`src/rtl/alu_pkg.sv`:
```
// Shared ALU definitions: sequencer FSM state encodings and operation select constants.
package alu_pkg;

  typedef enum logic [1:0] {
    IDLE = 2'd0,
    RUN  = 2'd1,
    DONE = 2'd2
  } state_t;

  localparam logic OP_ADD = 1'b0;
  localparam logic OP_SUB = 1'b1;

  localparam int BYTE_W = 8;

endpackage

```
`src/rtl/cla8.sv`:
```
// 8-bit carry-lookahead adder built from two 4-bit lookahead groups joined by group generate/propagate.
module cla8 (
  input  logic [7:0] a,
  input  logic [7:0] b,
  input  logic       cin,
  output logic [7:0] sum,
  output logic       cout
);

  // Carries into bits 0..3 of a nibble, all expressed directly from ci.
  function automatic logic [3:0] nib_carry(input logic [3:0] g, input logic [3:0] p, input logic ci);
    logic [3:0] c;
    c[0] = ci;
    c[1] = g[0] | (p[0] & ci);
    c[2] = g[1] | (p[1] & g[0]) | (p[1] & p[0] & ci);
    c[3] = g[2] | (p[2] & g[1]) | (p[2] & p[1] & g[0]) | (p[2] & p[1] & p[0] & ci);
    return c;
  endfunction

  function automatic logic grp_gen(input logic [3:0] g, input logic [3:0] p);
    return g[3] | (p[3] & g[2]) | (p[3] & p[2] & g[1]) | (p[3] & p[2] & p[1] & g[0]);
  endfunction

  logic [7:0] g;
  logic [7:0] p;
  logic [7:0] c;
  logic [1:0] gg;
  logic [1:0] gp;
  logic       c4;

  // NOTE: every always_comb output is assigned on every path, so no latch can be inferred.
  always_comb begin
    g     = a & b;
    p     = a ^ b;
    gg[0] = grp_gen(g[3:0], p[3:0]);
    gg[1] = grp_gen(g[7:4], p[7:4]);
    gp[0] = &p[3:0];
    gp[1] = &p[7:4];
    c4    = gg[0] | (gp[0] & cin);
    c     = {nib_carry(g[7:4], p[7:4], c4), nib_carry(g[3:0], p[3:0], cin)};
    cout  = gg[1] | (gp[1] & gg[0]) | (gp[1] & gp[0] & cin);
    sum   = p ^ c;
  end

endmodule

```
`src/rtl/multibyte_add_seq.sv`:
```
// NBYTES-wide add/subtract sequenced byte-serially, LSB first, through one cla8.
// Optional flags (ovf, zero) are built only when MULTIBYTE_ADD_FLAGS_EN is defined.
module multibyte_add_seq
  import alu_pkg::*;
#(
  parameter int NBYTES = 4
) (
  input  logic                  clk,
  input  logic                  rst,
  input  logic                  in_valid,
  output logic                  in_ready,
  input  logic                  op_sub,
  input  logic                  cin,
  input  logic [8*NBYTES-1:0]   A,
  input  logic [8*NBYTES-1:0]   B,
  output logic                  out_valid,
  input  logic                  out_ready,
  output logic [8*NBYTES-1:0]   Sum,
  output logic                  Cout,
  output logic                  ovf,
  output logic                  zero
);

  localparam int         W    = BYTE_W * NBYTES;
  localparam int         RW   = W - BYTE_W;
  localparam logic [2:0] LAST = 3'(NBYTES - 1);

  state_t          state;
  logic [2:0]      cnt;
  logic [W-1:0]    a_sr;
  logic [W-1:0]    b_sr;
  logic [RW-1:0]   res_sr;   // bytes already computed; the byte in flight completes the word
  logic [RW-1:0]   res_next;
  logic            carry;
  logic [7:0]      s_byte;
  logic            c_out;
  logic            accept;
  logic            last;

  cla8 u_cla8 (
    .a    (a_sr[7:0]),
    .b    (b_sr[7:0]),
    .cin  (carry),
    .sum  (s_byte),
    .cout (c_out)
  );

  always_comb begin
    accept   = (state == IDLE) && in_valid;
    last     = (state == RUN) && (cnt == LAST);
    res_next = RW'({s_byte, res_sr} >> BYTE_W);
  end

  // NOTE: every register here uses <= so all flops update from pre-edge values.
  always_ff @(posedge clk) begin
    if (rst) begin
      state     <= IDLE;
      in_ready  <= 1'b1;
      out_valid <= 1'b0;
      cnt       <= '0;
      a_sr      <= '0;
      b_sr      <= '0;
      res_sr    <= '0;
      carry     <= 1'b0;
      Sum       <= '0;
      Cout      <= 1'b0;
    end else begin
      case (state)
        IDLE: begin
          if (in_valid) begin
            a_sr     <= A;
            b_sr     <= (op_sub == OP_SUB) ? ~B : B;
            carry    <= (op_sub == OP_SUB) ? 1'b1 : cin;
            cnt      <= '0;
            state    <= RUN;
            in_ready <= 1'b0;
          end
        end
        RUN: begin
          res_sr <= res_next;
          a_sr   <= a_sr >> BYTE_W;
          b_sr   <= b_sr >> BYTE_W;
          carry  <= c_out;
          cnt    <= cnt + 3'd1;
          if (last) begin
            Sum       <= {s_byte, res_sr};
            Cout      <= c_out;
            state     <= DONE;
            out_valid <= 1'b1;
          end
        end
        DONE: begin
          if (out_ready) begin
            state     <= IDLE;
            out_valid <= 1'b0;
            in_ready  <= 1'b1;
          end
        end
        default: begin
          state     <= IDLE;
          out_valid <= 1'b0;
          in_ready  <= 1'b1;
        end
      endcase
    end
  end

`ifdef MULTIBYTE_ADD_FLAGS_EN
  logic zero_acc;

  // zero is folded in byte by byte so no wide reduction sits behind the last adder pass.
  always_ff @(posedge clk) begin
    if (rst) begin
      zero_acc <= 1'b0;
      ovf      <= 1'b0;
      zero     <= 1'b0;
    end else if (accept) begin
      zero_acc <= 1'b1;
    end else if (state == RUN) begin
      zero_acc <= zero_acc & ~|s_byte;
      if (last) begin
        ovf  <= (a_sr[7] ~^ b_sr[7]) & (s_byte[7] ^ a_sr[7]);
        zero <= zero_acc & ~|s_byte;
      end
    end
  end
`else
  assign ovf  = 1'b0;
  assign zero = 1'b0;
`endif

endmodule
```
`config.mk`:
```
export PLATFORM = asap7
export DESIGN_NAME = multibyte_add_seq
export DESIGN_NICKNAME = d
export VERILOG_FILES = /design/src/rtl/alu_pkg.sv /design/src/rtl/cla8.sv /design/src/rtl/multibyte_add_seq.sv
export SDC_FILE = /design/constraint.sdc
export NUM_CORES = 1
export LEC_CHECK = 0
export ABC_AREA = 1
export ABC_CLOCK_PERIOD_IN_PS = 202
export BUFFER_PORTS_ARGS = -buffer_cell BUFx2_ASAP7_75t_R
export CORE_MARGIN = 1.2
export CORE_UTILIZATION = 35
export CORNER = BC
export CTS_CLUSTER_DIAMETER = 20
export DETAILED_ROUTE_END_ITERATION = 6
export GPL_ROUTABILITY_DRIVEN = 1
export PLACE_DENSITY = 0.67
export SKIP_CTS_REPAIR_TIMING = 1
export SLEW_MARGIN = 20
export SYNTH_ARGS = -nofsm -noshare
export SYNTH_HDL_FRONTEND = slang
export SYNTH_SLANG_ARGS = --single-unit
```
`constraint.sdc`:
```
# times in ps, capacitances in fF
create_clock -name clk -period 202 [get_ports clk]
set_input_delay 0 -clock clk [delete_from_list [all_inputs] [get_ports clk]]
set_output_delay 0 -clock clk [all_outputs]
set_load 3 [all_outputs]
```
# --- Yosys cells after proc, flatten, opt, wreduce, memory -nomap -nowiden ---
# Cells that the tools add are included.
word_totals:
  inputBits: 70
  elab_cells: 106
  output_inout_bits: 37
  reg_bits: 129
op_classes:
  addsub: 1
  n_eq_ne: 6
  mux: 20
  reduce_logical: 10
  bitwise: 59
op_table:
  columns: ["op", "n"]
  rows:
  - ["case mux 32 bit (2 select lines)", 2]
  - ["two-way mux 32 bit", 3]
  - ["AND 1 bit", 32]
  - ["inverter 32 bit", 1]
  - ["bitwise OR 1 bit", 21]
  - ["bitwise XOR 8 bit", 2]
  - ["AND reduction 3 bit", 3]
  - ["AND 8 bit", 1]
  - ["AND reduction 4 bit", 2]
  - ["two-way mux 1 bit", 6]
  - ["two-way mux 2 bit", 3]
  - ["!= test 2 bit (second input constant)", 3]
  - ["case mux 1 bit (3 select lines)", 2]
  - ["case mux 2 bit (3 select lines)", 1]
  - ["case mux 3 bit (2 select lines)", 1]
  - ["AND reduction 2 bit", 2]
  - ["adder 3 x 1 -> 3 bit (second input constant)", 1]
  - ["== test 3 x 2 -> 1 bit (second input constant)", 1]
  - ["two-way mux 3 bit", 1]
  - ["== test 2 x 1 -> 1 bit (second input constant)", 1]
  - ["== test 2 bit (second input constant)", 1]
  - ["logical NOT 2 bit", 1]
  - ["inverter 1 bit", 2]
  - ["case mux 1 bit (2 select lines)", 1]
  - ["2 further kinds", 2]

# --- Depth between registers and ports, before layout ---
# Gate-level depths: netlist of the first run.
logic_depth:
  word_depth: 9
  mapped_depth: 8
  depth_no_buf: 8

# --- Hierarchy ---
# Synthesis of the first run repeated with hierarchy kept, for this count alone.
hier_totals:
  cells_unflattened: 835
  hier_area_um2: 110.021
by_module_without_submodules:
  columns: ["mod", "n_inst", "area_each_um2", "cells_each", "seq_area_each_um2"]
  rows:
  - ["multibyte_add_seq", 1, 104.262, 781, 37.616]
  - ["cla8", 1, 5.759, 54, 0.000]

# --- Least setup slack after synthesis of the first run ---
# Ideal clock, no wire load.
synth_timing:
  path_kind: "reg2reg"
  start: "register a_sr[2]"
  end: "register res_sr[20]"
  t_arrival_ps: 180.6
  setup_ps: 15.1
  path_stages_with_launch: 8
  n_path_buf: 0
  period_less_slack_ps: 195.7
  setup_slack_ps: 6.3
  t_required_ps: 186.9
  cell_sequence: "DFFHQNx1 > OR2x6 > NAND2x2 > NOR2x2 > AOI21x1 > FAx1 > OA21x2 > OA21x2"
synth_via:
  elab_chain_len: 7
  elab_cells_between_ends: 14
  cone_classes: "bitwise: 13; reduce/logical: 1"
synth_lines:
  columns: ["element", "line", "rtl"]
  rows:
  - ["from (decl)", "multibyte_add_seq.sv:30", "logic [W-1:0] a_sr;"]
  - ["from (signal assigned)", "multibyte_add_seq.sv:81", "a_sr <= a_sr >> BYTE_W;"]
  - ["AND 8 bit / bitwise XOR 8 bit (equally long branches)", "cla8.sv:33, cla8.sv:34", null]
  - ["AND 1 bit", "cla8.sv:21", "return g[3] | (p[3] & g[2]) | (p[3] & p[2] & g[1]) | (p[3] & p[2] & p[1] & g[0]);"]
  - ["bitwise OR 1 bit / AND 1 bit (equally long branches) (2 in a row)", "cla8.sv:21", null]
  - ["bitwise OR 1 bit", "cla8.sv:21", null]
  - ["bitwise OR 1 bit (*)", "cla8.sv:39", "c4 = gg[0] | (gp[0] & cin);"]
  - ["bitwise XOR 8 bit (*)", "cla8.sv:42", "sum = p ^ c;"]
  - ["named net s_byte[4]", "multibyte_add_seq.sv:35", "logic [7:0] s_byte;"]
  - ["to (signal assigned)", "multibyte_add_seq.sv:80", "res_sr <= res_next;"]
  - ["to (decl)", "multibyte_add_seq.sv:32", "logic [RW-1:0] res_sr;"]
# Mark *: on every way through the listed nets, which the timed path passes. The rest lies on a longest branch.
# A chain may end at the register's enable or synchronous reset.

# --- Worst setup path in the final report of the first run ---
layout_timing:
  start: "register state[0]"
  end: "register a_sr[24]"
layout_via:
  elab_chain_len: 3
  elab_cells_between_ends: 6
  cone_classes: "eq/ne: 2; mux: 1; reduce/logical: 3"
layout_lines:
  columns: ["element", "line", "rtl"]
  rows:
  - ["from (decl)", "multibyte_add_seq.sv:28", "state_t state;"]
  - ["from (signal assigned)", "multibyte_add_seq.sv:57", "state <= IDLE;"]
  - ["from (signal assigned)", "multibyte_add_seq.sv:75", "state <= RUN;"]
  - ["from (signal assigned)", "multibyte_add_seq.sv:88", "state <= DONE;"]
  - ["== test 2 x 1 -> 1 bit / logical NOT 2 bit (equally long branches)", "multibyte_add_seq.sv:68", "case (state)"]
  - ["nonzero test 2 bit (no source line) / != test 2 bit (equally long branches)", null, null]
  - ["AND reduction 2 bit (no source line)", null, null]
# Several ways; a longest one is shown, not always the timed one.

==> qor.yml, run 1 <==
run_status:
  status: "complete, but fails checks"
  violations: "hold timing, setup timing"
timing:
  setup_viol: 8
  fin_hold_ws_ps: -25.3
  slew_violations: 0
  tightest_slew_ps: 132
  setup_ws_ps: -3.00
  fin_crit_ps: 205
  fmax_mhz: 4880
  relSlewSlack: 0.588
  finalCritPeriodShare: 1.01
  final_hold_viol_count: 25
  rsz0062_at_grt: "no"
  skew_ps: 4.98
global_routing:
  grt_pass1_vias: 5488
  grt_pass1_wl_um: 2660
  grt_usage: 0.0593
  grt_max_degree: 84
  grt.overflow.total: 0
finish:
  regArea_um2: 37.6
  final_cells: 1085
  layout-drive-gt1-share: 0.482
  areaGrowthSynthToFinish_pct: 32.0
  nFillCells: 1247
  post-route-util: 0.470
  diodes: 0
  multiInputGateArea_um2: 45.7
  nNetsFinal: 1026
min_path:
  min_path_type: "input pin to flop"
route:
  drc: 0
  wl_m3_um: 863
  highest_layer: "M5"
  ant_nets: 0
  avgRoutedWirePerCell_um: 1.64
  vias: 6649
  drt_wl_total_um: 1780
  m4_length_um: 139
  first_pass_iters: 4
  drtIter0Drc: 132
  wl_m2_um: 722
  vias_per_cell: 6.13
worst_setup_path:
  crit_path_end_kind: "flop"
  path_class: "flop to flop"
  arrival_ps: 260
  cp_data_required_time_ps: 257
  start_kind: "flop"
  critical_path.max_fanout: 83
logic_synthesis:
  synth_seq_cells: 129
  synth_cell_types: 30
  synth.area.top_cells: "DFFHQNx1 41%, AO21x1 10%, AOI21x1 10%, XNOR2x2 5.3%, AO22x1 4.6%"
  synth-seq-area-share: 0.413
  synth_area_per_cell_um2: 0.134
  synth_cells: 681
  yosysWarnings: 1
  syn_area_um2: 91.0
  yosys.area.top_type_share: 0.413
  synth_area_leader_cell: "DFFHQNx1"
cts:
  clockBufferDepth: 2
  cts_root_buf: "BUFx4"
  cts.htree.levels: 4
  cts_sinks: 129
  cts_tree: "done"
  clk_pin_slew_ps: 12
  clk_latency_ps: 63
  numCtsBuffers: 17
job:
  maxCapViolCount: 0
floorplan:
  initial_core_util: 0.356
  die_h_um: 18.5
  ios: 107
  placementRows: 59
  core_region_area_um2: 255
  dieArea_um2: 343
  die_w_um: 18.5
placed_design:
  dp_cells: 869
  place.gp.congestion: 0.520
  io_buffers: 104
  dp_hpwl_um: 1200
power_and_ir_drop:
  p_per_area_nw_per_um2: 23400
  leakage_uw: 0.0724
  ir_drop_mv: 12.5
## path summary, 6_finish.rpt
check / start / endpoint / slack (ps) / cells past startpoint
setup / recovery: state[0] / a_sr[24] / -3 / 7
hold / removal: B[12] / b_sr[12] / -25 / 4
setup reg to reg: state[0] / a_sr[24] / -3 / 7
hold reg to reg: res_sr[7] / res_sr[7] / 36 / 1
## worst max-delay path, cell delays in order (launching register included)
cell      delay [ps]
DFFHQNx1          57
INVx3              9
OAI21x1           18
BUFx24            28
AO22x1            28
BUFx2             14
AND2x2            14
BUFx2             12
## where the power goes
part | total (µW) | internal [µW] | switching, µW | leakage [µW]
Sequential | 1090 | 1040 | 49.2 | 0.0209
Clock | 1190 | 741 | 454 | 0.00562
Combinational | 529 | 299 | 230 | 0.0459
Total | 2810 | 2080 | 733 | 0.0724
## through the flow
stage / setup slack [ps] / TNS (ps) / cell area (µm²) / total power (µW)
floorplan: 6.33 / 0 / 91.0 / 1480
global placement: 10.9 / 0 / 100 / 1550
detailed placement: 7.39 / 0 / 100 / 1550
CTS: 10.2 / 0 / 107 / 2720
global route: 1.51 / 0 / 120 / 2880
finish: -3.00 / -15.2 / 120 / 2810
## routing by layer
layer / track usage / up-vias
M1: - / 2822
M2: 0.139 / 3506
M3: 0.109 / 266
M4: 0.0261 / 55
M5: 0.0179 / 0
M6: 0 / 0
M7: 0 / -
## state kept, by name, indices dropped and copies added, names as in the netlist
register and count:
Cout 1, Sum 32, a_sr 32, b_sr 32, carry 1, cnt 3, in_ready 1, out_valid 1
res_sr 24, state 2
## cell usage in the layout (no fill, tap or decap), types with 27 or more instances in the layout
cell type	synthesis	routed
OA21x2	37	37
XNOR2x2	30	30
AOI21x1	78	78
NOR2x1	30	30
INVx1	72	72
BUFx2	43	289
NAND2x1	27	27
DFFHQNx1	129	129
AO21x1	104	104
AO22x1	32	32
## logic make-up after synthesis
logic type      after synthesis  share of synthesized area
flops                       129                      0.413
xor+xnor                     39                     0.0691
buf+inv                     131                     0.0843
other cells                   1                   0.000481
simple gates                 89                     0.0900
compound gates              288                      0.335
fa+ha+maj                     4                    0.00737
## cells in the mapped netlist (all sizes together)
master / instances
OAI21: 10
NAND2: 28
AND3: 13
OA21: 37
FA: 2
AOI21: 78
OA211: 26
OAI22: 1
AO21: 104
NOR2: 32
XOR2: 9
MAJ: 2
OR2: 2
XNOR2: 30
BUF: 54
TIELO: 1
DFFHQN: 129
AND2: 14
AO22: 32
INV: 77
## area by class of cell
| class | count | area share |
|---|---|---|
| Multi-Input combinational cell | 420 | 0.380 |
| Sequential cell | 129 | 0.313 |
| Timing Repair Buffer | 307 | 0.195 |
| Clock buffer | 22 | 0.0415 |
| Inverter | 77 | 0.0288 |
| Tap cell | 118 | 0.0286 |
| Clock inverter | 10 | 0.0117 |
| Tie cell | 2 | 0.000728 |
No activity file was read; power rests on OpenSTA's default activity.
==> run 2: changes to the inputs <==
--- a/config.mk
+++ b/config.mk
@@ -15,6 +15,7 @@
 export DETAILED_ROUTE_END_ITERATION = 6
 export GPL_ROUTABILITY_DRIVEN = 1
 export PLACE_DENSITY = 0.67
+export SETUP_SLACK_MARGIN = 50.0
 export SKIP_CTS_REPAIR_TIMING = 1
 export SLEW_MARGIN = 20
 export SYNTH_ARGS = -nofsm -noshare
==> run 2 against run 1 <==
- the flow finishes with violations (hold timing)
- routed wire length up 28%
- worst setup slack better by 17 ps
- core utilization up 6.5 points
- clock power up 5%
- combinational power up 27%
- global-route usage about the same
- first-iteration DRC count up 1.5%
- sequential cell count unchanged
==> qor.yml, run 2 (synthesis results as in run 1) <==
run_status:
  status: "complete, but fails checks"
  violations: "hold timing"
floorplan:
  initial_core_util: 0.356
  dieArea_um2: 343
  core_region_area_um2: 255
  ios: 107
  placementRows: 59
  die_w_um: 18.5
  die_h_um: 18.5
worst_setup_path:
  path_delay_family: "compound AO/OA/AOI/OAI gates"
  start_kind: "flop"
  worst-path-buf-inv: 0
  rr_worst_depth: 7
  arrival_ps: 241
  crit_path_end_kind: "flop"
  cp_data_required_time_ps: 255
  path_class: "flop to flop"
  crit_cells: 7
  cpMostUsedCell: "OA21x2"
  cp-startpoint: "a_sr[2]"
  crit_chain: "OR2x6 -> NAND2x2 -> NOR2x2 -> AOI21x1 -> FAx1 -> OA21x2 -> OA21x2"
  crit_slowest_cell: "DFFHQNx1"
  r2r_start: "a_sr[2]"
  slowest_delay_ps: 44
  critical_path.max_fanout: 3
cts:
  clk_latency_ps: 63
  clk_pin_slew_ps: 13
  cts_tree: "done"
  cts.htree.levels: 4
  numCtsBuffers: 17
  cts_sinks: 129
  cts_root_buf: "BUFx4"
  clockBufferDepth: 2
route:
  drtIter0Drc: 134
  wl_m3_um: 1200
  ant_nets: 0
  avgRoutedWirePerCell_um: 1.93
  drc: 0
  first_pass_iters: 4
  drt_wl_total_um: 2280
  wl_m2_um: 834
  m4_length_um: 195
  vias: 7347
  vias_per_cell: 6.23
job:
  maxCapViolCount: 0
timing:
  rsz0062_at_grt: "yes"
  tightest_slew_ps: 118
  final_hold_viol_count: 13
  slew_violations: 0
  fmax_mhz: 5310
  skew_ps: 4.04
  setup_viol: 0
  fin_crit_ps: 188
  final.setup.tns_ps: 0
  finalCritPeriodShare: 0.933
  relSlewSlack: 0.632
  fin_hold_ws_ps: -4.86
global_routing:
  grt_pass1_wl_um: 2610
  grt_max_degree: 84
  grt_usage: 0.0589
  grt.overflow.total: 0
  grt_pass1_vias: 5334
finish:
  final_common_cell: "BUFx2"
  areaGrowthSynthToFinish_pct: 50.3
  diodes: 0
  layout-drive-gt1-share: 0.564
  final_cell_mix: "303 x BUFx2, 126 x DFFHQNx1, 104 x AO21x1"
  nNetsFinal: 1121
  reg_top3: "Sum: 32 flops, a_sr: 32 flops, b_sr: 32 flops"
  nFillCells: 1104
min_path:
  holdPathStages: 5
  min_path_type: "input pin to flop"
  holdCritStartpoint: "A[14]"
power_and_ir_drop:
  leakage_uw: 0.0913
  p_per_area_nw_per_um2: 22100
  ir_drop_mv: 13.1
placed_design:
  io_buffers: 104
  dp_hpwl_um: 1210
  place.gp.congestion: 0.534
==> run 2: where the power goes <==
group / total, µW / internal [µW] / leakage (µW) / switching [µW]
clock network: 1250 / 784 / 0.00592 / 466
logic: 670 / 394 / 0.0643 / 276
registers: 1100 / 1040 / 0.0210 / 53.8
total: 3020 / 2220 / 0.0913 / 796
==> run 2: worst min-delay path, cell delays in order <==
cell and delay, ps:
BUFx2 10, BUFx2 12, BUFx2 12, AO21x1 14, OA211x2 21
==> run 2: metrics by stage <==
step	area, µm²	total power, µW	instances	util	setup WS (ps)
5_1_grt	137	3080	1180	0.535	9.96
2_1_floorplan	92.6	1500	682	-	8.54
3_3_place_gp	101	1550	869	0.394	11.9
3_5_place_dp	101	1550	869	0.394	9.59
6_report	137	3020	1180	0.535	13.5
4_1_cts	107	2780	901	0.420	12.9
==> run 2: worst paths after layout <==
| kind | end | slack, ps |
|---|---|---|
| setup / recovery | res_sr[20] | 14 |
| hold / removal | a_sr[14] | -5 |
| setup reg to reg | res_sr[20] | 14 |
| hold reg to reg | res_sr[7] | 36 |
==> run 2: layer usage <==
metal,up-vias,GRT usage,share of wire
M1,3012,-,-
M4,60,0.0255,0.085
M7,-,0,0
M2,3895,0.139,0.37
M5,2,0.0169,0.024
M3,378,0.108,0.52
M6,0,0,0
==> run 2: final cells by class <==
cell class              count  area [µm²]  share of cell area
multi-input cells         420        47.2               0.345
inverters                  77        3.78              0.0276
clock buffers              23        5.31              0.0388
clock inverters             9        1.15             0.00842
tie cells                   2      0.0875            0.000640
repair inverters            5       0.525             0.00384
well taps                 118        3.44              0.0252
repair buffers            397        37.7               0.275
flip-flops and latches    129        37.7               0.275
==> run 3: changes to the inputs <==
--- a/config.mk
+++ b/config.mk
@@ -14,8 +14,6 @@
 export CTS_CLUSTER_DIAMETER = 20
 export DETAILED_ROUTE_END_ITERATION = 6
 export GPL_ROUTABILITY_DRIVEN = 1
-export PLACE_DENSITY = 0.67
-export SETUP_SLACK_MARGIN = 50.0
 export SKIP_CTS_REPAIR_TIMING = 1
 export SLEW_MARGIN = 20
 export SYNTH_ARGS = -nofsm -noshare
==> run 3 against run 2 <==
- worst setup slack got worse by 10 ps
- routed wire length decreased by 20%
- critical path depth unchanged
- the run still ends with hold timing unresolved
==> qor.yml, run 3 (synthesis results as in run 1) <==
run_status:
  status: "complete, but fails checks"
  violations: "hold timing"
finish:
  nFillCells: 1304
  areaGrowthSynthToFinish_pct: 33.0
  multiInputGateArea_um2: 45.7
  reg_top3: "Sum: 32 flops, a_sr: 32 flops, b_sr: 32 flops"
  final_cell_mix: "288 x BUFx2, 128 x DFFHQNx1, 104 x AO21x1"
  regArea_um2: 37.6
  nNetsFinal: 1026
  final_common_cell: "BUFx2"
  diodes: 0
  layout-drive-gt1-share: 0.483
timing:
  setup_ws_ps: 3.43
  final.setup.tns_ps: 0
  final_hold_viol_count: 19
  setup_viol: 0
  skew_ps: 3.74
  relSlewSlack: 0.567
  fmax_mhz: 5040
  tightest_slew_ps: 139
  fin_hold_ws_ps: -24.5
  slew_violations: 0
  finalCritPeriodShare: 0.983
  fin_crit_ps: 199
  rsz0062_at_grt: "no"
placed_design:
  dp_hpwl_um: 1210
  place_ws_ps: 8.08
  place.gp.congestion: 0.538
  io_buffers: 104
global_routing:
  grt.overflow.total: 0
  grt_pass1_vias: 5433
  grt_usage: 0.0614
  grt_pass1_wl_um: 2730
  grt_max_degree: 84
power_and_ir_drop:
  p_seq_frac: 0.360
  ir_drop_mv: 14.0
  leakage_uw: 0.0739
  p_per_area_nw_per_um2: 25100
  p_clk_frac: 0.466
  power_frac_comb: 0.174
  p_int_uw: 2330
  switching_share: 0.234
  switchingPower_uw: 709
cts:
  cts_root_buf: "BUFx4"
  clockBufferDepth: 2
  numCtsBuffers: 17
  cts_tree: "done"
  clk_pin_slew_ps: 12
  cts_sinks: 129
  clk_latency_ps: 63
  cts.htree.levels: 4
floorplan:
  initial_core_util: 0.356
  placementRows: 59
  die_w_um: 18.5
  dieArea_um2: 343
  core_region_area_um2: 255
  die_h_um: 18.5
  ios: 107
min_path:
  min_path_type: "input pin to flop"
job:
  maxCapViolCount: 0
route:
  first_pass_iters: 2
  ant_nets: 0
  vias: 6675
  avgRoutedWirePerCell_um: 1.68
  drtIter0Drc: 124
  vias_per_cell: 6.15
  drc: 0
  drt_wl_total_um: 1820
worst_setup_path:
  start_kind: "flop"
  reg2reg_setup_slack_ps: 3
  critical_path.max_fanout: 83
  path_class: "flop to flop"
  arrival_ps: 255
  cp_data_required_time_ps: 258
  crit_path_end_kind: "flop"
==> run 3: cell count changes in the layout (fill, tap and decap cells not counted), sizes merged <==
cell	delta
CKINVDC	-1
BUF	-85
INV	-9
==> run 3: metal layers <==
metal	part of all wire	wire length [µm]	up-vias	global-route usage
M6	0	0	0	0
M3	0.48	867	236	0.112
M2	0.41	754	3562	0.143
M5	0.030	54	0	0.0161
M7	0	0	-	0
M1	-	-	2823	-
M4	0.081	147	54	0.0309
==> run 3: critical path, cell delays in order (launching register included) <==
cell,delay (ps)
DFFHQNx1,42
BUFx3,23
OAI21x1,18
BUFx24,29
AO22x1,26
BUFx2,13
AND2x2,14
BUFx2,13
==> run 3: worst paths after layout <==
kind         endpoint  cells after the start      from
min          b_sr[13]                      4     B[13]
max          a_sr[31]                      7  state[1]
min reg2reg  in_ready                      1  in_ready
max reg2reg  a_sr[31]                      7  state[1]
==> run 3: per-stage QoR <==
step	cells	power [µW]	area, µm²	utilization	hold slack, ps
finish	1085	3040	121	0.474	-24.5
global route	1085	3110	121	0.474	-27.0
CTS	901	2950	108	0.421	-39.7
detailed placement	869	1550	100	0.393	27.5
global placement	869	1550	100	0.393	27.3
floorplan	682	1480	91.0	-	15.0
==> run 3: power groups by stage <==
stage	registers (µW)	logic [µW]	clock network, µW
global route	1100	552	1460
detailed placement	1120	431	0
floorplan	1110	369	0
finish	1090	528	1420
global placement	1120	430	0
CTS	1090	432	1420
==> run 3: layout make-up <==
class | instances | share of cell area
Clock buffer | 28 | 0.0565
Clock inverter | 4 | 0.00301
Inverter | 77 | 0.0286
Multi-Input combinational cell | 420 | 0.377
Sequential cell | 129 | 0.311
Tap cell | 118 | 0.0284
Tie cell | 2 | 0.000723
Timing Repair Buffer | 307 | 0.194
